$ cat config.mk
export PLATFORM = asap7
export DESIGN_NAME = alu_lcd_formatter
export DESIGN_NICKNAME = d
export VERILOG_FILES = /design/src/rtl/alu_lcd_formatter.sv
export SDC_FILE = /design/constraint.sdc
export NUM_CORES = 1
export LEC_CHECK = 0
export ABC_AREA = 1
export CAP_MARGIN = 20
export CELL_PAD_IN_SITES_DETAIL_PLACEMENT = 0
export CELL_PAD_IN_SITES_GLOBAL_PLACEMENT = 1
export CORE_UTILIZATION = 40
export CORNER = TC
export CTS_BUF_LIST = BUFx4_ASAP7_75t_R
export DETAILED_ROUTE_END_ITERATION = 6
export DONT_BUFFER_PORTS = 1
export GPL_TIMING_DRIVEN = 0
export PLACE_DENSITY = 0.75
export SKIP_LAST_GASP = 1
export SLEW_MARGIN = 0
export SYNTH_ARGS = -nofsm -noshare
export SYNTH_HDL_FRONTEND = slang
export SYNTH_SLANG_ARGS = --single-unit
$ cat constraint.sdc
# times in ps, capacitances in fF
create_clock -name iCLK -period 490 [get_ports iCLK]
set_input_delay 24.5 -clock iCLK [delete_from_list [all_inputs] [get_ports iCLK]]
set_output_delay 24.5 -clock iCLK [all_outputs]
set_load 1 [all_outputs]
$ cat src/rtl/alu_lcd_formatter.sv
// alu_lcd_formatter
// -----------------
// Downstream stage of the 4-bit ALU challenge unit. A debounced press of the
// push button captures the ALU operands, opcode and result. Each 4-bit value
// is converted to two decimal digits with a serial shift-add-3 (double
// dabble). The results drive the 12 ASCII character inputs of the board LCD
// controller.
//   Line 0 : "AA?BB="   (operand a, op char, operand b)
//   Line 1 : "R=sRR "   (sign char, result magnitude)
//
// Optional feature macro: SIGNED_RES_EN
//   When defined, a subtraction whose result has bit 3 set is shown as a
//   negative two's-complement value ("R=-02 "). When undefined, the sign
//   column is always a space and the result is shown unsigned (0..15).
//
// Parameters
//   DEB_CYCLES : consecutive stable cycles needed to accept a key level
//                change (>= 2)
//
// Ports
//   iCLK          in   system clock
//   iRST_N        in   asynchronous active-low reset
//   iKEY_N        in   raw push button, active-low, asynchronous to iCLK
//   iA, iB        in   4-bit ALU operands
//   iSEL          in   ALU opcode: 00 add, 01 sub, 10 and, 11 or
//   iRES          in   4-bit ALU result
//   d0x0..d0x5    out  LCD line 0 characters (ASCII)
//   d1x0..d1x5    out  LCD line 1 characters (ASCII)
//   oBUSY         out  high from the capture cycle through the conversion
//   oDONE         out  one-cycle pulse while freshly written characters appear
module alu_lcd_formatter #(
  parameter int DEB_CYCLES = 1000000
) (
  input  logic       iCLK,
  input  logic       iRST_N,
  input  logic       iKEY_N,
  input  logic [3:0] iA,
  input  logic [3:0] iB,
  input  logic [1:0] iSEL,
  input  logic [3:0] iRES,
  output logic [7:0] d0x0,
  output logic [7:0] d0x1,
  output logic [7:0] d0x2,
  output logic [7:0] d0x3,
  output logic [7:0] d0x4,
  output logic [7:0] d0x5,
  output logic [7:0] d1x0,
  output logic [7:0] d1x1,
  output logic [7:0] d1x2,
  output logic [7:0] d1x3,
  output logic [7:0] d1x4,
  output logic [7:0] d1x5,
  output logic       oBUSY,
  output logic       oDONE
);

  localparam int                 CNT_W   = $clog2(DEB_CYCLES);
  localparam logic [CNT_W-1:0]   CNT_MAX = CNT_W'(DEB_CYCLES - 1);
  localparam logic [7:0]         CH_SP   = 8'h20;

  typedef enum logic [2:0] {
    IDLE    = 3'd0,
    CAPTURE = 3'd1,
    CONV_A  = 3'd2,
    CONV_B  = 3'd3,
    CONV_R  = 3'd4,
    WRITE   = 3'd5
  } state_t;

  // ---------------------------------------------------------------------------
  // Helper functions
  // ---------------------------------------------------------------------------
  // One double-dabble iteration on {tens, units, binary}: correct the units
  // digit, then shift the whole word left. Tens never exceeds 1 for a 4-bit
  // input, so it needs no correction.
  function automatic logic [11:0] dabble_step(input logic [11:0] x);
    logic [3:0] units;
    units = x[7:4];
    if (units >= 4'd5) units = units + 4'd3;
    return {x[10:8], units, x[3:0], 1'b0};
  endfunction

  function automatic logic [7:0] digit_char(input logic [3:0] d);
    return 8'h30 + {4'h0, d};
  endfunction

  function automatic logic [7:0] op_char(input logic [1:0] op);
    logic [7:0] c;
    case (op)
      2'b00:   c = 8'h2B;  // '+'
      2'b01:   c = 8'h2D;  // '-'
      2'b10:   c = 8'h26;  // '&'
      default: c = 8'h7C;  // '|'
    endcase
    return c;
  endfunction

  // ---------------------------------------------------------------------------
  // Key synchroniser and debouncer
  // ---------------------------------------------------------------------------
  logic             key_s1_q, key_s2_q;
  logic             stable_q, stable_d;
  logic [CNT_W-1:0] deb_cnt_q, deb_cnt_d;
  logic             press;

  always_comb begin
    deb_cnt_d = '0;
    stable_d  = stable_q;
    press     = 1'b0;
    if (key_s2_q != stable_q) begin
      if (deb_cnt_q == CNT_MAX) begin
        stable_d = key_s2_q;
        // Only the 1->0 transition of the accepted level is a press.
        press    = stable_q;
      end else begin
        deb_cnt_d = deb_cnt_q + CNT_W'(1);
      end
    end
  end

  // ---------------------------------------------------------------------------
  // Control FSM
  // ---------------------------------------------------------------------------
  state_t     state_q, state_d;
  logic [1:0] conv_cnt_q, conv_cnt_d;
  logic       busy, write_en, conv_active, last_step;

  always_ff @(posedge iCLK or negedge iRST_N) begin
    if (!iRST_N) begin
      key_s1_q   <= 1'b1;
      key_s2_q   <= 1'b1;
      stable_q   <= 1'b1;
      deb_cnt_q  <= '0;
      state_q    <= IDLE;
      conv_cnt_q <= '0;
      oDONE      <= 1'b0;
    end else begin
      key_s1_q   <= iKEY_N;
      key_s2_q   <= key_s1_q;
      stable_q   <= stable_d;
      deb_cnt_q  <= deb_cnt_d;
      state_q    <= state_d;
      conv_cnt_q <= conv_cnt_d;
      // Registered so the pulse coincides with the new characters.
      oDONE      <= write_en;
    end
  end

  always_comb begin
    state_d = state_q;
    case (state_q)
      IDLE:    if (press) state_d = CAPTURE;
      CAPTURE: state_d = CONV_A;
      CONV_A:  if (last_step) state_d = CONV_B;
      CONV_B:  if (last_step) state_d = CONV_R;
      CONV_R:  if (last_step) state_d = WRITE;
      WRITE:   state_d = IDLE;
      default: state_d = IDLE;
    endcase
  end

  always_comb begin
    busy        = (state_q != IDLE);
    write_en    = (state_q == WRITE);
    conv_active = (state_q == CONV_A) || (state_q == CONV_B) ||
                  (state_q == CONV_R);
    last_step   = conv_active && (conv_cnt_q == 2'd3);
    // Free-running 2-bit step counter; wraps to 0 on the fourth step.
    conv_cnt_d  = conv_active ? conv_cnt_q + 2'd1 : 2'd0;
  end

  assign oBUSY = busy;

  // ---------------------------------------------------------------------------
  // Capture and conversion datapath
  // ---------------------------------------------------------------------------
  logic [3:0]  b_q, res_q;
  logic [1:0]  sel_q;
  logic [11:0] dd_q, dd_d, dd_step;
  logic [7:0]  a_bcd_q, b_bcd_q, r_bcd_q;
  logic [3:0]  res_mag;
  logic        res_neg;

`ifdef SIGNED_RES_EN
  assign res_neg = (sel_q == 2'b01) && res_q[3];
  assign res_mag = res_neg ? (~res_q + 4'd1) : res_q;
`else
  assign res_neg = 1'b0;
  assign res_mag = res_q;
`endif

  assign dd_step = dabble_step(dd_q);

  // The next value to convert is loaded on the final step of the previous one,
  // so the three conversions run back to back.
  always_comb begin
    dd_d = dd_q;
    if (state_q == CAPTURE) begin
      dd_d = {8'h00, iA};
    end else if (conv_active) begin
      dd_d = dd_step;
      if (last_step) begin
        if (state_q == CONV_A)      dd_d = {8'h00, b_q};
        else if (state_q == CONV_B) dd_d = {8'h00, res_mag};
      end
    end
  end

  always_ff @(posedge iCLK) begin
    dd_q <= dd_d;
    if (state_q == CAPTURE) begin
      b_q   <= iB;
      sel_q <= iSEL;
      res_q <= iRES;
    end
    if (last_step) begin
      if (state_q == CONV_A) a_bcd_q <= dd_step[11:4];
      if (state_q == CONV_B) b_bcd_q <= dd_step[11:4];
      if (state_q == CONV_R) r_bcd_q <= dd_step[11:4];
    end
  end

  // ---------------------------------------------------------------------------
  // Character output registers
  // ---------------------------------------------------------------------------
  always_ff @(posedge iCLK or negedge iRST_N) begin
    if (!iRST_N) begin
      d0x0 <= CH_SP;
      d0x1 <= CH_SP;
      d0x2 <= CH_SP;
      d0x3 <= CH_SP;
      d0x4 <= CH_SP;
      d0x5 <= CH_SP;
      d1x0 <= CH_SP;
      d1x1 <= CH_SP;
      d1x2 <= CH_SP;
      d1x3 <= CH_SP;
      d1x4 <= CH_SP;
      d1x5 <= CH_SP;
    end else if (write_en) begin
      d0x0 <= digit_char(a_bcd_q[7:4]);
      d0x1 <= digit_char(a_bcd_q[3:0]);
      d0x2 <= op_char(sel_q);
      d0x3 <= digit_char(b_bcd_q[7:4]);
      d0x4 <= digit_char(b_bcd_q[3:0]);
      d0x5 <= 8'h3D;  // '='
      d1x0 <= 8'h52;  // 'R'
      d1x1 <= 8'h3D;  // '='
      d1x2 <= res_neg ? 8'h2D : CH_SP;
      d1x3 <= digit_char(r_bcd_q[7:4]);
      d1x4 <= digit_char(r_bcd_q[3:0]);
      d1x5 <= CH_SP;
    end
  end

endmodule
* Word level (Yosys, flattened, before mapping) *
Index checks and enable logic that the tools add are counted.

word-level totals
  output and inout bits = 98
  word-level logic and storage cells = 77
  bits of input ports = 17
  bits in registers = 135

cells by class
  eq/ne operators = 14
  $lt $le $gt $ge = 1
  $add $sub $neg = 9
  multiplexer cells = 17
  reduce and logical (&&, ||, !) cells = 12

operators by type and width
  kind                                                 number
  adder 6 x 4 -> 7 bit, first input constant           6
  2-to-1 mux 20 bit                                    2
  2-to-1 mux 11 bit                                    3
  case mux 7 bit (3 select lines)                      1
  adder 20 x 1 -> 20 bit, second input constant        1
  equality test 20 bit, second input constant          1
  case mux 3 bit (5 select lines)                      1
  2-to-1 mux 3 bit                                     4
  2-to-1 mux 4 bit                                     3
  != test 2 bit, second input constant                 4
  AND reduction 2 bit                                  4
  equality test 3 x 2 -> 1 bit, second input constant  2
  equality test 3 bit, second input constant           2
  adder 4 x 2 -> 4 bit, second input constant          1
  equality test 2 bit, second input constant           2
  >= comparator 4 x 3 -> 1 bit, second input constant  1
  AND reduction 4 bit                                  1
  equality test 3 x 1 -> 1 bit, second input constant  1
  logical NOT 3 bit                                    1
  nonzero test 3 bit                                   1
  adder 2 x 1 -> 2 bit, second input constant          1
  equality test 2 x 1 -> 1 bit, second input constant  1
  logical NOT 2 bit                                    1
  logical OR 1 bit                                     2
  other kinds (5)                                      6

* Longest topological paths before layout *
  depth in word-level cells = 7
  depth in mapped cells = 9
  gate-level depth less buffers = 8

* Worst setup path after synthesis *
No wires, ideal clock.

  kind = register -> register
  start point = register state_q[0]
  end point = register dd_q[2]
  arrival = 240.8 ps
  data required time = 470.7 ps
  path buffers = 0
  stages on the path, launching flop included = 8
  slack = 229.9 ps
  library setup time = 19.3 ps
  clock period less this slack = 260.1 ps
  cells stage by stage = DFFASRHQNx1 -> INVx4 -> OR3x2 -> NAND2x2 -> NOR2x2 -> INVx2 -> OA21x2 -> AO21x1

between the ends
  longest elaborated chain between the ends = 7

ends and longest elaborated chain
  item                                                    line           source
  start, declared                                         124            state_t state_q, state_d;
  start signal, assigned                                  142            state_q <= state_d;
  equality test 3 x 2 -> 1 bit, on equally long branches  165, 203, 204
  logical OR 1 bit (2 in a row)                           165            conv_active = (state_q == CONV_A) || (state_q == CONV_B) ||
  logical AND 1 bit                                       167            last_step = conv_active && (conv_cnt_q == 2'd3);
  2-to-1 mux 11 bit                                       202            if (last_step) begin
  2-to-1 mux 4 bit                                        200            end else if (conv_active) begin
  2-to-1 mux 4 bit                                        198            if (state_q == CAPTURE) begin
  end signal, assigned                                    210            dd_q <= dd_d;
  end, declared                                           179            logic [11:0] dd_q, dd_d, dd_step;

Several ways; a longest one is shown, not always the timed one. The select of a mux whose other input is x is not followed.
A chain may end at the register's enable or synchronous reset.

* Worst setup path in the final report *
  start point = register state_q[0]
  end point = register dd_q[1]

The elaborated chain is that of the path after synthesis.

==> summary.md <==
| Metric | Value |
|---|---|
| Status | finished clean |
| Pre-CTS WS | 209 ps |
| Slew Limit Fails | 0 |
| Synthesized area | 75.2 sq um |
| Synth area leader | DFFASRHQNx1 |
| Die area | 247 sq um |
| Pwr Density | 3940 nW/um^2 |
| GR M3 Demand/Resource | 13.1% |
| RePlAce Congestion | 0.547 |
| # port buffers | 0 |
| DR vias/cell | 5.70 |
| H-Tree Depth | 3 |
| Fraction of registers with async set/reset | 57.1% |
| Placed Area | 82.7 sq um |
| Worst Setup End Kind | flop |
| Clk buf depth | 2 |
| Area Growth Syn to Fin | 17.5% |
| Final hold viol count | 0 |
| Post-Syn Instances | 578 |
| CP max stage delay | 90 ps |
| Final setup vio count | 0 |
| Least-Margin Pin Slew | 110 ps |
| Slew Limit Headroom | 65.6% |
| CP bufs+invs | 5 |
| Antenna cells | 0 |
| WP data arrival | 353 ps |
| Post-Layout Cell Count | 849 |
| Critical-path cell list | INVx4, AND3x1, BUFx4f, BUFx2, AOI21x1, BUFx2, AOI21x1, BUFx2 |
| Setup ws final | 194 ps |
| M4 usage | 2.45% |
| First drt pass iteration count | 4 |
| Most frequent CP cell | BUFx2 |
| Worst clock skew | 4.93 ps |
| Leak | 74.5 nW |
| Placed insts | 784 |
| VDD IR max | 1.36 mV |
| Design area | 88.3 sq um |
| Final HPWL DP | 1010 microns |
| Distinct cells, synth | 37 |
| Worst hold slack | 6.87 ps |
| Clock slew at reported path FFs | 31 ps |
| Max Clock Freq | 3380 MHz |
| Rows | 50 |
| Die height | 15.7 microns |
| Largest net degree at the start of global routing | 61 |
| Most Used Layer, Global Route | M2 |
| Initial DRC Count | 100 |
| Final nets | 761 |
| CP max-delay cell | DFFASRHQNx1 |
| WL per Instance | 1.58 microns |
| Die Wd | 15.7 microns |
| Gr ovfl total | 0 |
| Num CTS Buffers | 9 |
| IO Count | 115 |
| Setup Total Neg Slack | 0 ps |
| Sequential share of the synthesized area | 47.7% |
| Yosys warning count | 1 |
| Latest clock arrival within the worst-skew pair | 67 ps |
| # DRC | 0 |
| Root buf cell | BUFx4 |
| Number of synthesized register bits | 105 |
| GRT Util Overall | 6.88% |
| Core area | 184 sq um |
| Number of global-route vias before repair | 4693 |
| First-pass GRT wire length | 2210 microns |
| Synth top area cells | DFFASRHQNx1, DFFHQNx1, NOR2x1 |
| Top_reg_cell synth | DFFASRHQNx1 |
| Initial Util | 40.8% |
| Final Cycle Share | 60.3% |
| # fillers | 943 |
| GR Layer Usage M2 | 15.8% |
| Num Clock Sinks | 105 |
| Top-area cell type share of the netlist area | 30.3% |
| Share of post-route cells with drive strength above 1 | 26.4% |
| CTS tree | built |
| CP delay by family, top | buffers and inverters |
| Syn_area_per_cell | 0.130 sq um |
| CP startpoint kind | flop |
| RSZ-0062 raised after global routing | no |
| ANT nets after route | 0 |
| Worst Hold Class | input port to flop |
| Vias after detailed routing | 4841 |
| Tmin final | 296 ps |
| Worst-path fanout max | 10 |
| Final wirelength | 1340 microns |
| Req. time, crit path | 547 ps |
| Max-Cap Viols | 0 |
| Crit path kind | flop to flop |
[timing repair]
| item | in CTS | in global routing |
|---|---|---|
| hold buffers | 48 | 1 |
| setup buffers | 0 | 0 |
| endpoints found under the hold margin | 75 | 1 |
[through the flow]
stage	power [mW]	utilization, %
floorplan	0.212	-
global placement	0.212	44.9
detailed placement	0.212	44.9
CTS	0.351	47.9
global route	0.361	47.9
finish	0.348	47.9
[path summary, 6_finish.rpt]
| path | startpoint | to | slack (ps) | cells after the start |
|---|---|---|---|---|
| worst max-delay path | state_q[0]$_DFFE_PN0P_ | dd_q[1]$_DFFE_PP_ | 194 | 8 |
| worst min-delay path | iB[2] | b_q[2]$_DFFE_PP_ | 7 | 4 |
| worst max register to register | state_q[0]$_DFFE_PN0P_ | dd_q[1]$_DFFE_PP_ | 194 | 8 |
| worst min register to register | key_s1_q$_DFF_PN1_ | key_s2_q$_DFF_PN1_ | 46 | 1 |
| max in group asynchronous | iRST_N | stable_q$_DFFE_PN1P_ | 405 | 4 |
| min in group asynchronous | iRST_N | d1x4[1]$_DFFE_PN0P_ | 8 | 4 |
[per-layer routing]
layer  vias to the layer above  routed length, microns
M5                           0                      46
M3                         239                     612
M6                           0                       0
M7                           -                       0
M1                        1964                       -
M4                          49                     125
M2                        2589                     556
[report_power, final]
part           internal, mW  switching (mW)
combinational        0.0106          0.0138
sequential            0.188        0.000821
clock                0.0469          0.0882
total                 0.245           0.103
[area by class of cell]
type / count / area (sq um) / area share [%]
buffer: 78 / 5.89 / 6.67
tie: 108 / 4.72 / 5.35
sequential: 105 / 35.9 / 40.6
clock buffer: 11 / 1.12 / 1.27
clock inverter: 5 / 0.714 / 0.809
tap: 100 / 2.92 / 3.30
inverter: 95 / 4.27 / 4.84
timing repair buffer: 49 / 3.78 / 4.27
multi-input combinational: 298 / 29.1 / 32.9
[kinds of logic (layout without fill, tap and decap cells)]
group                     Yosys count  count (layout)  synth area share (%)
other                               2             108                 0.116
AOI/OAI and AO/OA                 119             119                  16.0
DFF                               105             105                  47.7
xor gates and xnor gates            3               3                 0.640
and+or+nand+nor                   176             176                  22.0
buffers and inverters             173             238                  13.5
[worst min-delay path: stages]
cell and delay (ps):
BUFx2 15, BUFx2 17, AO21x1 19, BUFx2 17
[Yosys cell counts, types with 2 or more instances]
cell type / count
OAI21x1: 9
AND4x1: 2
NOR2x2: 3
NAND2x2: 3
AND3x1: 19
INVx1: 90
AO32x1: 5
BUFx2: 70
OR3x1: 5
NOR2x1: 76
DFFHQNx1: 45
AO21x1: 62
INVx2: 3
OAI22x1: 4
AND2x2: 16
AOI22x1: 3
AOI21x1: 14
DFFASRHQNx1: 60
NOR3x1: 2
NAND3x1: 4
NAND2x1: 41
OR4x2: 2
BUFx3: 6
XOR2x2: 2
OA21x2: 20
[cell usage in the layout (no fill, tap or decap), drive strengths merged, types with 17 or more instances in the layout]
cell type	synthesis	routed
TIEHI	1	71
NAND2	44	44
TIELO	1	37
AO21	62	62
DFFASRHQN	60	60
DFFHQN	45	45
INV	95	99
AND3	19	19
BUF	78	138
OA21	20	20
AND2	17	17
NOR2	79	79
[registers in the layout, summed over array words and instances (netlist names)]
| name | count |
|---|---|
| d0x4 | 4 |
| d1x4 | 4 |
| key_s2_q | 1 |
| d0x2 | 5 |
| deb_cnt_q | 20 |
| a_bcd_q | 8 |
| oDONE | 1 |
| stable_q | 1 |
| dd_q | 11 |
| state_q | 3 |
| b_q | 4 |
| d0x3 | 4 |
| key_s1_q | 1 |
| b_bcd_q | 8 |
| d0x0 | 4 |
| d1x3 | 4 |
| r_bcd_q | 8 |
| res_mag | 4 |
| conv_cnt_q | 2 |
| sel_q | 2 |
| d1x0 | 2 |
| d0x1 | 4 |
No activity file was read; power rests on OpenSTA's default activity.
